**src/rtl/y86_shell_pkg.sv**
```systemverilog
// Shared constants, receiver state type and the Set-2 scancode to ASCII table
// for the Y86 keyboard/TTY shell.
package y86_shell_pkg;

  localparam logic [7:0] SC_BREAK  = 8'hF0;
  localparam logic [7:0] SC_EXT    = 8'hE0;
  localparam logic [7:0] SC_LSHIFT = 8'h12;
  localparam logic [7:0] SC_RSHIFT = 8'h59;
  localparam logic [7:0] SC_ESC    = 8'h76;
  localparam logic [7:0] SC_CAPS   = 8'h58;

  localparam logic [6:0] ASCII_SPACE = 7'h20;
  localparam logic [6:0] ASCII_CR    = 7'h0D;
  localparam logic [6:0] ASCII_BS    = 7'h08;

  typedef enum logic [1:0] {IDLE, DATA, PARITY, STOP} rx_state_t;

  typedef struct packed {
    logic       vld;
    logic [6:0] ch;
  } dec_t;

  // upper selects letter case only; shift selects the digit-row symbols
  function automatic dec_t sc_decode(input logic [7:0] code, input logic upper,
                                     input logic shift);
    dec_t d;
    d.vld = 1'b1;
    d.ch  = 7'h00;
    case (code)
      8'h1C: d.ch = 7'h61;  8'h32: d.ch = 7'h62;  8'h21: d.ch = 7'h63;
      8'h23: d.ch = 7'h64;  8'h24: d.ch = 7'h65;  8'h2B: d.ch = 7'h66;
      8'h34: d.ch = 7'h67;  8'h33: d.ch = 7'h68;  8'h43: d.ch = 7'h69;
      8'h3B: d.ch = 7'h6A;  8'h42: d.ch = 7'h6B;  8'h4B: d.ch = 7'h6C;
      8'h3A: d.ch = 7'h6D;  8'h31: d.ch = 7'h6E;  8'h44: d.ch = 7'h6F;
      8'h4D: d.ch = 7'h70;  8'h15: d.ch = 7'h71;  8'h2D: d.ch = 7'h72;
      8'h1B: d.ch = 7'h73;  8'h2C: d.ch = 7'h74;  8'h3C: d.ch = 7'h75;
      8'h2A: d.ch = 7'h76;  8'h1D: d.ch = 7'h77;  8'h22: d.ch = 7'h78;
      8'h35: d.ch = 7'h79;  8'h1A: d.ch = 7'h7A;
      8'h45: d.ch = shift ? 7'h29 : 7'h30;
      8'h16: d.ch = shift ? 7'h21 : 7'h31;
      8'h1E: d.ch = shift ? 7'h40 : 7'h32;
      8'h26: d.ch = shift ? 7'h23 : 7'h33;
      8'h25: d.ch = shift ? 7'h24 : 7'h34;
      8'h2E: d.ch = shift ? 7'h25 : 7'h35;
      8'h36: d.ch = shift ? 7'h5E : 7'h36;
      8'h3D: d.ch = shift ? 7'h26 : 7'h37;
      8'h3E: d.ch = shift ? 7'h2A : 7'h38;
      8'h46: d.ch = shift ? 7'h28 : 7'h39;
      8'h29: d.ch = ASCII_SPACE;
      8'h5A: d.ch = ASCII_CR;
      8'h66: d.ch = ASCII_BS;
      default: d.vld = 1'b0;
    endcase
    if (upper && d.ch >= 7'h61 && d.ch <= 7'h7A) d.ch = d.ch - 7'h20;
    return d;
  endfunction

endpackage

```
**src/rtl/y86_kb_tty_shell_ps2_rx.sv**
```systemverilog
// PS/2 frame receiver: input synchronisers, falling-edge detect, start/data/
// parity/stop FSM with odd-parity check and a mid-frame inactivity timeout.
import y86_shell_pkg::*;

module ps2_rx #(
  parameter int SYNC_STAGES    = 2,
  parameter int TIMEOUT_CYCLES = 200000
) (
  input  logic       clk,
  input  logic       reset,
  input  logic       ps2_clk,
  input  logic       ps2_data,
  output logic [7:0] rx_byte,
  output logic       rx_valid
);
  localparam int TW = $clog2(TIMEOUT_CYCLES + 1);

  logic [SYNC_STAGES-1:0] clk_sync, dat_sync;
  logic                   clk_q, clk_s, dat_s, fall;
  rx_state_t              state;
  logic [2:0]             cnt;
  logic [7:0]             shreg;
  logic                   par_ok;
  logic [TW-1:0]          tmo;

  assign clk_s = clk_sync[SYNC_STAGES-1];
  assign dat_s = dat_sync[SYNC_STAGES-1];
  assign fall  = clk_q & ~clk_s;

  // lines idle high, so the synchronisers reset to 1 to avoid a false fall
  always_ff @(posedge clk) begin
    if (reset) begin
      clk_sync <= '1;
      dat_sync <= '1;
      clk_q    <= 1'b1;
    end else begin
      clk_sync <= {clk_sync[SYNC_STAGES-2:0], ps2_clk};
      dat_sync <= {dat_sync[SYNC_STAGES-2:0], ps2_data};
      clk_q    <= clk_s;
    end
  end

  always_ff @(posedge clk) begin
    if (reset) begin
      state    <= IDLE;
      cnt      <= '0;
      shreg    <= '0;
      par_ok   <= 1'b0;
      tmo      <= '0;
      rx_valid <= 1'b0;
      rx_byte  <= '0;
    end else begin
      rx_valid <= 1'b0;
      if (state == IDLE || fall) tmo <= '0;
      else                       tmo <= tmo + 1'b1;
      if (state != IDLE && !fall && tmo == TW'(TIMEOUT_CYCLES - 1)) begin
        state <= IDLE;
      end else if (fall) begin
        case (state)
          IDLE: if (!dat_s) begin
            state <= DATA;
            cnt   <= '0;
          end
          DATA: begin
            shreg <= {dat_s, shreg[7:1]};
            cnt   <= cnt + 1'b1;
            if (cnt == 3'd7) state <= PARITY;
          end
          PARITY: begin
            par_ok <= ^{shreg, dat_s};
            state  <= STOP;
          end
          STOP: begin
            if (par_ok && dat_s) begin
              rx_valid <= 1'b1;
              rx_byte  <= shreg;
            end
            state <= IDLE;
          end
          default: state <= IDLE;
        endcase
      end
    end
  end

endmodule

```
**src/rtl/y86_kb_tty_shell.sv**
```systemverilog
// Y86 board keyboard/TTY shell: scancode decoder, char FIFO and TTY writer.
// Optional feature: define CAPS_LOCK_EN to enable the caps-lock toggle.
import y86_shell_pkg::*;

module y86_kb_tty_shell #(
  parameter int FIFO_DEPTH     = 4,
  parameter int SYNC_STAGES    = 2,
  parameter int TIMEOUT_CYCLES = 200000
) (
  input  logic       mclk,
  input  logic       reset,
  input  logic       ps2_in,
  input  logic       ps2_clk,
  input  logic       TTY_ready,
  output logic [6:0] TTY_data,
  output logic       TTY_en,
  output logic       TTY_clear
);
  localparam int AW = $clog2(FIFO_DEPTH);

  logic [7:0] rx_byte;
  logic       rx_valid;

  ps2_rx #(.SYNC_STAGES(SYNC_STAGES), .TIMEOUT_CYCLES(TIMEOUT_CYCLES)) u_rx (
    .clk     (mclk),
    .reset   (reset),
    .ps2_clk (ps2_clk),
    .ps2_data(ps2_in),
    .rx_byte (rx_byte),
    .rx_valid(rx_valid)
  );

  logic brk, ext, shift, caps, clr_pend;
  logic esc, push, push_ok, pop, full, empty;
  dec_t dec;

  assign dec  = sc_decode(rx_byte, shift ^ caps, shift);
  assign push = rx_valid && !brk && !ext && dec.vld;
  assign esc  = rx_valid && !brk && !ext && rx_byte == SC_ESC;

  always_ff @(posedge mclk) begin
    if (reset) begin
      brk       <= 1'b0;
      ext       <= 1'b0;
      shift     <= 1'b0;
      clr_pend  <= 1'b1;
      TTY_clear <= 1'b0;
    end else begin
      TTY_clear <= clr_pend | esc;
      clr_pend  <= 1'b0;
      if (rx_valid) begin
        if (rx_byte == SC_BREAK)     brk <= 1'b1;
        else if (rx_byte == SC_EXT)  ext <= 1'b1;
        else begin
          // any non-prefix code consumes the pending prefixes
          brk <= 1'b0;
          ext <= 1'b0;
          if (rx_byte == SC_LSHIFT || rx_byte == SC_RSHIFT) shift <= ~brk;
        end
      end
    end
  end

`ifdef CAPS_LOCK_EN
  always_ff @(posedge mclk) begin
    if (reset) caps <= 1'b0;
    else if (rx_valid && !brk && !ext && rx_byte == SC_CAPS) caps <= ~caps;
  end
`else
  assign caps = 1'b0;
`endif

  logic [6:0]    mem [FIFO_DEPTH];
  logic [AW-1:0] wr_ptr, rd_ptr;
  logic [AW:0]   count;

  assign full    = count == (AW+1)'(FIFO_DEPTH);
  assign empty   = count == '0;
  assign push_ok = push && !full;
  assign pop     = !empty && TTY_ready && !TTY_en;

  always_ff @(posedge mclk) begin
    if (push_ok) mem[wr_ptr] <= dec.ch;
  end

  always_ff @(posedge mclk) begin
    if (reset) begin
      wr_ptr   <= '0;
      rd_ptr   <= '0;
      count    <= '0;
      TTY_en   <= 1'b0;
      TTY_data <= '0;
    end else begin
      if (push_ok) wr_ptr <= wr_ptr + 1'b1;
      // gating on TTY_en keeps strobes at least one idle cycle apart
      TTY_en <= pop;
      if (pop) begin
        TTY_data <= mem[rd_ptr];
        rd_ptr   <= rd_ptr + 1'b1;
      end
      count <= count + (AW+1)'(push_ok) - (AW+1)'(pop);
    end
  end

endmodule

```
**config.mk**
```make
export PLATFORM = ihp-sg13g2
export DESIGN_NAME = y86_kb_tty_shell
export DESIGN_NICKNAME = d
export VERILOG_FILES = /design/src/rtl/y86_shell_pkg.sv /design/src/rtl/y86_kb_tty_shell_ps2_rx.sv /design/src/rtl/y86_kb_tty_shell.sv
export SDC_FILE = /design/constraint.sdc
export NUM_CORES = 1
export LEC_CHECK = 0
export BUFFER_PORTS_ARGS = -buffer_cell sg13g2_buf_2
export CAP_MARGIN = 40
export CELL_PAD_IN_SITES_DETAIL_PLACEMENT = 0
export CELL_PAD_IN_SITES_GLOBAL_PLACEMENT = 1
export CORE_MARGIN = 25
export CORE_UTILIZATION = 50
export CTS_CLUSTER_SIZE = 4
export DETAILED_ROUTE_END_ITERATION = 16
export PLACE_DENSITY_LB_ADDON = 0.1
export SYNTH_ARGS = -nofsm -noshare
export SYNTH_HDL_FRONTEND = slang
export SYNTH_HIERARCHICAL = 1
export SYNTH_SLANG_ARGS = --single-unit
```
**constraint.sdc**
```tcl
create_clock -name mclk -period 3.8 [get_ports mclk]
set_input_delay 0.19 -clock mclk [delete_from_list [all_inputs] [get_ports mclk]]
set_output_delay 0.19 -clock mclk [all_outputs]
set_load 0.01 [all_outputs]
```
==> Yosys cells after proc, flatten, opt, wreduce, memory -nomap -nowiden <==
Memory sizes are Yosys's and may differ from the RTL's. A register that Yosys moved wholly into a read port is not among the register bits.
Index checks and enable logic that the tools add are counted.
{ "word_totals": {"regBits": 59, "word_cells": 153, "memories": 1, "input_bits": 5, "ram_bits": 28, "output_inout_bits": 9} }
{ "classes": {"mux": 25, "n_addsub": 7, "reduce_logical": 37, "magnitude_cmp": 2, "eq_ne": 53, "n_bitwise": 9} }
{ "mem_list": {"columns": ["name", "words", "width", "read_ports", "rd_ports_with_merged_regs", "wr", "line_no", "source"], "rows": [
  ["mem", 4, 7, 1, 1, 1, "y86_kb_tty_shell.sv:73", "logic [6:0] mem [FIFO_DEPTH];"]
]} }
{ "ops": {"columns": ["cell", "count"], "rows": [
  ["7-bit one-hot mux with 39 select lines", 1],
  ["8-bit by 6-bit == test with 1-bit output, second input constant", 23],
  ["8-bit by 7-bit == test with 1-bit output, second input constant", 11],
  ["8-bit by 5-bit == test with 1-bit output, second input constant", 8],
  ["5-bit two-way mux", 8],
  ["39-bit OR reduction", 1],
  ["7-bit two-way mux", 3],
  ["18-bit by 1-bit adder with 18-bit output, second input constant", 1],
  ["18-bit == test, second input constant", 1],
  ["8-bit == test, second input constant", 2],
  ["1-bit logical AND", 12],
  ["4-bit AND reduction", 3],
  ["3-bit AND reduction", 3],
  ["9-bit parity", 1],
  ["1-bit two-way mux", 8],
  ["2-bit one-hot mux with 4 select lines", 1],
  ["7-bit >= comparator, second input constant", 1],
  ["7-bit less-or-equal comparator, second input constant", 1],
  ["1-bit NOT", 7],
  ["7-bit by 6-bit subtractor with 7-bit output, second input constant", 1],
  ["3-bit == test, second input constant", 2],
  ["1-bit logical NOT", 6],
  ["3-bit one-hot mux with 2 select lines", 1],
  ["2-bit by 1-bit adder with 2-bit output, second input constant", 2],
  ["other kinds (18)", 25]
]} }

==> Longest topological paths before layout <==
Gate-level depths: netlist of run 1.
{ "logic_depth": {"depth_word": 7, "ltp_mapped": 12, "depth_no_buf": 8} }

==> Hierarchy <==
Netlist of run 1, hierarchy kept.
{ "modules_own_cells": {"columns": ["module", "cells_each", "n_inst", "seq_area_each_um2", "area_each_um2"], "rows": [
  ["y86_kb_tty_shell", 391, 1, 2351.5, 6165.0],
  ["ps2_rx", 225, 1, 2253.5, 3911.8]
]} }

==> Worst setup path after synthesis of run 1 <==
Ideal clock, no wire load.
{ "synth_path": {"path_kind": "flip-flop to flip-flop", "startpoint": "reg u_rx.rx_byte[0]", "endpoint": "mem mem[0][0]", "setup_time_ns": 0.123, "n_path_buf": 4, "path_stages_with_launch": 13, "period_less_slack_ns": 1.546, "required_time_ns": 3.677, "arrival_time_ns": 1.423, "slack_ns": 2.254, "path_cell_list": "dfrbpq_1 buf_8 nand2b_1 buf_4 or4_1 a21oi_1 nor4_1 and3_1 buf_4 nor2_2 nand3_1 buf_4 mux2_1"} }
{ "synth_between": {"elab_chain_len": 7, "elab_cells_between_ends": 52, "classes_between": "add/sub (1); order compare (2); eq/ne (39); mux (5); reduce/logical (5)"} }
{ "synth_lines": {"columns": ["item", "line_no", "source"], "rows": [
  ["start, declared", "y86_kb_tty_shell_ps2_rx.sv:13", "output logic [7:0] rx_byte,"],
  ["start signal, assigned", "y86_kb_tty_shell_ps2_rx.sv:76", "rx_byte <= shreg;"],
  ["branches (longest 7 deep; another with 7-bit >= comparator)", null, null],
  ["end, declared", "y86_kb_tty_shell.sv:73", null]
]} }
Parallel ways; which one is timed is not known.

==> Final worst setup path of run 1 <==
{ "layout_path": {"startpoint": "reg u_rx.rx_byte[2]", "endpoint": "mem mem[1][0]"} }
The elaborated chain is that of the path after synthesis.

==> summary.md, run 1 <==
| Metric | Value |
|---|---|
| Slew @ Worst Pin | 0.714 ns |
| DR DRC count | 0 |
| Critical path arrival | 2.53 ns |
| Crit end category | register |
| VDD IR max | 3.18 mV |
| Simple-gate share of the synthesized area | 26.1% |
| Sequential share of the synthesized area | 45.7% |
| Synth unique cells | 37 |
| Post-synthesis compound-gate area fraction | 9.14% |
| Total Routed Length | 17,200 um |
| Initial DRC Count | 265 |
| Hold Vio Cnt, Final | 0 |
| Die height | 192 um |
| Post-Syn Area | 0.0101 sq mm |
| Clk Latency, worst-skew pair | 0.30 ns |
| Cells after synthesis | 616 |
| H-tree levels | 4 |
| Post-synthesis mux area share | 8.59% |
| Ant. Diodes | 0 |
| Setup Fix Bufs, Post-CTS | 0 |
| Failing checks | fanout limit |
| Initial antenna violation count | 0 |
| # hold bufs at CTS | 0 |
| Worst slew margin | 71.5% |
| Post-layout nets | 741 |
| Final Core Density | 57.8% |
| Buffers on Ports | 13 |
| Core Region | 0.0197 sq mm |
| Worst-path maximum fanout | 8 |
| Synthesized flop and latch total | 94 |
| RSZ-0062 raised after global routing | no |
| Footprint of the multi-input gates | 0.00486 sq mm |
| Crit path kind | register to register |
| Maximum Capacitance Violations | 0 |
| TritonCTS Buffers | 17 |
| Row count | 37 |
| Total power | 2.28 mW |
| Cell area power density | 200 mW/mm^2 |
| Max Clk Rate | 425 MHz |
| FF/Latch Area | 0.00460 sq mm |
| Share of cells above drive strength 1 | 6.39% |
| Clock buffer depth | 2 |
| Max-fanout violation count | 1 |
| Routability cong. | 0.497 |
| TAP cells | 0 |
| First-pass GRT wire length | 28,200 um |
| Worst Hold Class | input port to register |
| Avg Cell Area, Syn | 16.4 sq um |
| Post-route ant nets | 0 |
| Yosys warns | 4 |
| Largest net degree at the start of global routing | 17 |
| Fill count | 1,077 |
| Initial core utilization | 51.1% |
| TritonRoute pass-1 iters | 5 |
| Status | complete, but fails checks |
| Setup TNS | 0 ns |
| Final Critical Period | 2.35 ns |
| Largest family of logic cells by synthesized area | simple AND/OR/NAND/NOR gates |
| Hold slack | 0.0628 ns |
| Total gr overflow | 0 |
| Wirelength per Cell | 23.3 um |
| Syn-to-layout area delta | 13.2% |
| CTS tree | built |
| Root Driver | buf_8 |
| I/O pins | 14 |
| Post_cts resized | 0 |
| Vias/cell | 6.10 |
| Vias | 4,492 |
| Clk slew on worst S/H paths | 0.03 ns |
| Final setup viols | 0 |
| GRT Resource Usage Total | 6.60% |
| Vias in the first global route | 4,536 |
| Fin crit share | 61.9% |
| Fin. max-slew vios | 0 |
| Final HPWL from detailed placement | 13,100 um |
| WP data required | 3.98 ns |
| Max Clock Skew | 0.0202 ns |
| Die footprint | 0.0369 sq mm |
| Post-synthesis xor/xnor area fraction | 4.47% |
| Die Wd | 192 um |
| Sink Count | 94 |
| CP Launch Type | register |
| LEAKAGE | 572 nW |
[kinds of logic after synthesis]
group,after synthesis
AO/OA/AOI/OAI,95
XOR/XNOR,31
buffers and inverters,60
flip-flops,94
multiplexers,40
other,2
AND/OR/NAND/NOR,294
[layout make-up]
cell class	count	area share [%]
Multi-Input combinational cell	460	42.6
Sequential cell	94	40.4
Clock buffer	17	6.57
Tie cell	94	5.98
Timing Repair Buffer	52	3.52
Inverter	17	0.827
Clock inverter	2	0.0954
[path summary, 6_finish.rpt]
| path | start | end | slack [ns] | depth (start not counted) |
|---|---|---|---|---|
| setup / recovery | u_rx/rx_byte[2] | mem[1][0] | 1.45 | 9 |
| hold / removal | ps2_clk | u_rx/clk_sync[0] | 0.06 | 2 |
| setup reg to reg | u_rx/rx_byte[2] | mem[1][0] | 1.45 | 9 |
| hold reg to reg | ext | ext | 0.28 | 2 |
[cells in the final DEF (no fill, tap or decap), drive strengths merged]
master  count
a21o        2
a21oi      40
a221oi      5
a22oi      11
and2       14
and3        3
and4        3
buf        69
dfrbpq     94
inv        19
mux2       33
mux4        7
nand2      73
nand2b     10
nand3      25
nand3b      6
nand4      26
nor2       66
nor2b      22
nor3       18
nor4        7
o21ai      37
or2        14
or3         2
or4         5
tiehi      94
xnor2      17
xor2       14
[stage by stage]
| step | area, sq um | worst slack [ns] | instances |
|---|---|---|---|
| floorplan | 10700 | 2.25 | 708 |
| detailed placement | 10600 | 1.47 | 717 |
| global route | 11400 | 1.25 | 736 |
| CTS | 11400 | 1.46 | 736 |
| global placement | 10600 | 1.48 | 717 |
| finish | 11400 | 1.45 | 736 |
[synthesized netlist by cell type (all sizes together)]
cell,number,area [sq um]
and2,14,127
xnor2,17,247
nand3,25,227
a22oi,11,119
or4,5,72.6
and3,3,38.1
xor2,14,203
nor2,66,494
mux2,33,599
nand2,73,537
nor2b,22,225
nand4,26,283
dfrbpq,94,4600
mux4,7,267
o21ai,37,336
or3,2,25.4
and4,3,43.5
nand3b,6,76.2
tiehi,2,14.5
nor3,18,163
a21oi,40,368
a221oi,5,72.6
nor4,7,98.0
a21o,2,25.4
buf,43,499
or2,14,127
nand2b,10,90.7
inv,17,94.3
[report_power, final]
part | internal, mW | switching, mW
logic | 0.00552 | 0.0190
clock network | 0.631 | 0.289
registers | 1.34 | 0.00103
[routing by layer]
metal   GRT usage (%)  wire length [um]  vias up
Metal5              0                14        -
Metal1              -                 -     2361
Metal3           10.0              7110      133
Metal2           17.0              9310     1996
Metal4          0.159               717        2
[worst max-delay path, cell delays in order, from the launching register on]
cell	delay (ns)
dfrbpq_1	0.25
buf_1	0.18
buf_1	0.17
nor2b_2	0.21
nand4_1	0.18
nand3_1	0.10
a221oi_1	0.09
and3_1	0.19
nor3_1	0.59
mux2_1	0.28
[sequential cells by signal, summed over array words and instances (netlist names), 3 cells and up]
name          flops
TTY_data          7
count             3
mem              28
u_rx/cnt          3
u_rx/rx_byte      8
u_rx/shreg        8
u_rx/tmo         18
Power figures use the tool's default switching activity.
==> run 2, diff against run 1 <==
CORE_UTILIZATION = 46   (was 50)
clock period = 2.1 ns   (was 3.8 ns; I/O delays follow)
==> summary.md, run 2 (synthesis results as in run 1) <==
| Metric | Value |
|---|---|
| Post-Place Worst Slack | 0.0752 ns |
| Maximum Capacitance Violations | 0 |
| TritonRoute pass-1 iters | 4 |
| TAP cells | 0 |
| Fin crit share | 88.8% |
| Vias | 4,542 |
| Crit end category | register |
| Failing checks | fanout limit |
| VDD IR max | 4.87 mV |
| Critical path arrival | 2.04 ns |
| LEAKAGE | 653 nW |
| H-tree levels | 4 |
| CP Launch Type | register |
| Post-route ant nets | 0 |
| Total power | 4.14 mW |
| Slew @ Worst Pin | 0.443 ns |
| CTS tree | built |
| Largest register by flop count | mem |
| Worst slew margin | 82.3% |
| Placed cell count | 737 |
| WP data required | 2.28 ns |
| Largest net degree at the start of global routing | 17 |
| Flop pwr share | 58.5% |
| Hold Vio Cnt, Final | 0 |
| Sink Count | 94 |
| Top Registers | mem: 28 flops, u_rx/tmo: 18 flops |
| Die footprint | 0.0392 sq mm |
| Largest register FFs | 28 |
| Die Wd | 198 um |
| RSZ-0062 raised after global routing | no |
| Switching Share | 13.7% |
| Setup TNS | 0 ns |
| Clk Latency, worst-skew pair | 0.30 ns |
| Clock share of power | 40.4% |
| GRT Resource Usage Total | 6.21% |
| Routability cong. | 0.501 |
| Clk slew on worst S/H paths | 0.03 ns |
| Most frequent cells in the layout | 94 x dfrbpq_1, 94 x tiehi, 71 x nand2_1 |
| Cell area power density | 356 mW/mm^2 |
| Status | complete, but fails checks |
| Max Clk Rate | 536 MHz |
| Final setup viols | 0 |
| Initial core utilization | 47.6% |
| Initial antenna violation count | 0 |
| Internal | 3.57 mW |
| Syn-to-layout area delta | 15.3% |
| Max Clock Skew | 0.00895 ns |
| Vias/cell | 5.98 |
| Buffers on Ports | 13 |
| Root Driver | buf_8 |
| I/O pins | 14 |
| Post_cts resized | 0 |
| Core Region | 0.0212 sq mm |
| Fin cells | 760 |
| DP Area | 0.0108 sq mm |
| TritonCTS Buffers | 17 |
| Clock buffer depth | 2 |
| Worst-path maximum fanout | 8 |
| Vias in the first global route | 4,682 |
| Post-layout nets | 765 |
| Setup WS post-layout | 0.234 ns |
| Final HPWL from detailed placement | 13,400 um |
| Crit path kind | register to register |
| Ant. Diodes | 0 |
| First-pass GRT wire length | 28,500 um |
| Die height | 198 um |
| Worst Hold Class | input port to register |
| Row count | 38 |
| Post-route cell area | 0.0116 sq mm |
| Max-fanout violation count | 1 |
| Final Critical Period | 1.87 ns |
| Total Routed Length | 17,300 um |
| DR DRC count | 0 |
| Total gr overflow | 0 |
| Share of cells above drive strength 1 | 6.71% |
| Initial DRC Count | 303 |
| Fin. max-slew vios | 0 |
| Comb power frac | 1.1% |
| NetSw | 0.566 mW |
| Wirelength per Cell | 22.8 um |
-- run 2: cell count changes in the layout (fill, tap and decap cells not counted) --
cell / delta
dlygate4sd3_1: +2
buf_4: +3
buf_2: +1
buf_1: +18
-- run 2: path summary, 6_finish.rpt --
check | end | slack [ns] | from | depth (start not counted)
worst max register to register | mem[1][2] | 0.23 | u_rx/rx_byte[6] | 9
worst max-delay path | mem[1][2] | 0.23 | u_rx/rx_byte[6] | 9
worst min-delay path | clr_pend | 0.09 | reset | 2
worst min register to register | ext | 0.28 | ext | 2
-- run 2: per-stage QoR --
stage	hold slack (ns)	util, %
finish	0.0896	54.9
global route	0.0688	54.9
CTS	0.0813	54.8
detailed placement	0.272	51.0
global placement	0.270	51.0
floorplan	0.137	-
-- run 2: per-layer routing --
layer   routed length [um]  vias up  track usage, %  part of all wire (%)
Metal1                   -     2404               -                     -
Metal2                8980     2041            15.7                    52
Metal4                 693        0           0.102                   4.0
Metal3                7620       97            9.68                    44
Metal5                   0        -               0                     0
-- run 2: area by class of cell --
class                           instances  area, sq um
Clock buffer                           17          749
Clock inverter                          2         10.9
Fill cell                            1159         9540
Inverter                               17         94.3
Multi-Input combinational cell        460         4860
Sequential cell                        94         4600
Tie cell                               94          682
Timing Repair Buffer                   76          617
-- run 2: critical path: stages (launching register included) --
cell and delay, ns:
dfrbpq_1 0.24, buf_1 0.14, nor2b_2 0.19, nand2_1 0.17, nor3_1 0.19, nor4_2 0.10, and3_1 0.14, nor3_1 0.11
buf_1 0.24, mux2_1 0.22
-- run 2: timing repair --
item | 4_1_cts | 5_1_grt
setup buffers | 0 | 2
hold buffers | 2 | 0
endpoints found under the setup margin | 0 | 14
hold endpoints to repair | 2 | 0
-- run 2: power groups by stage --
stage	registers [mW]	logic, mW	clock network [mW]
global route	2.42	0.0546	1.79
finish	2.42	0.0462	1.67
floorplan	2.44	0.0325	0
global placement	2.44	0.0414	0
CTS	2.42	0.0441	1.71
detailed placement	2.44	0.0418	0
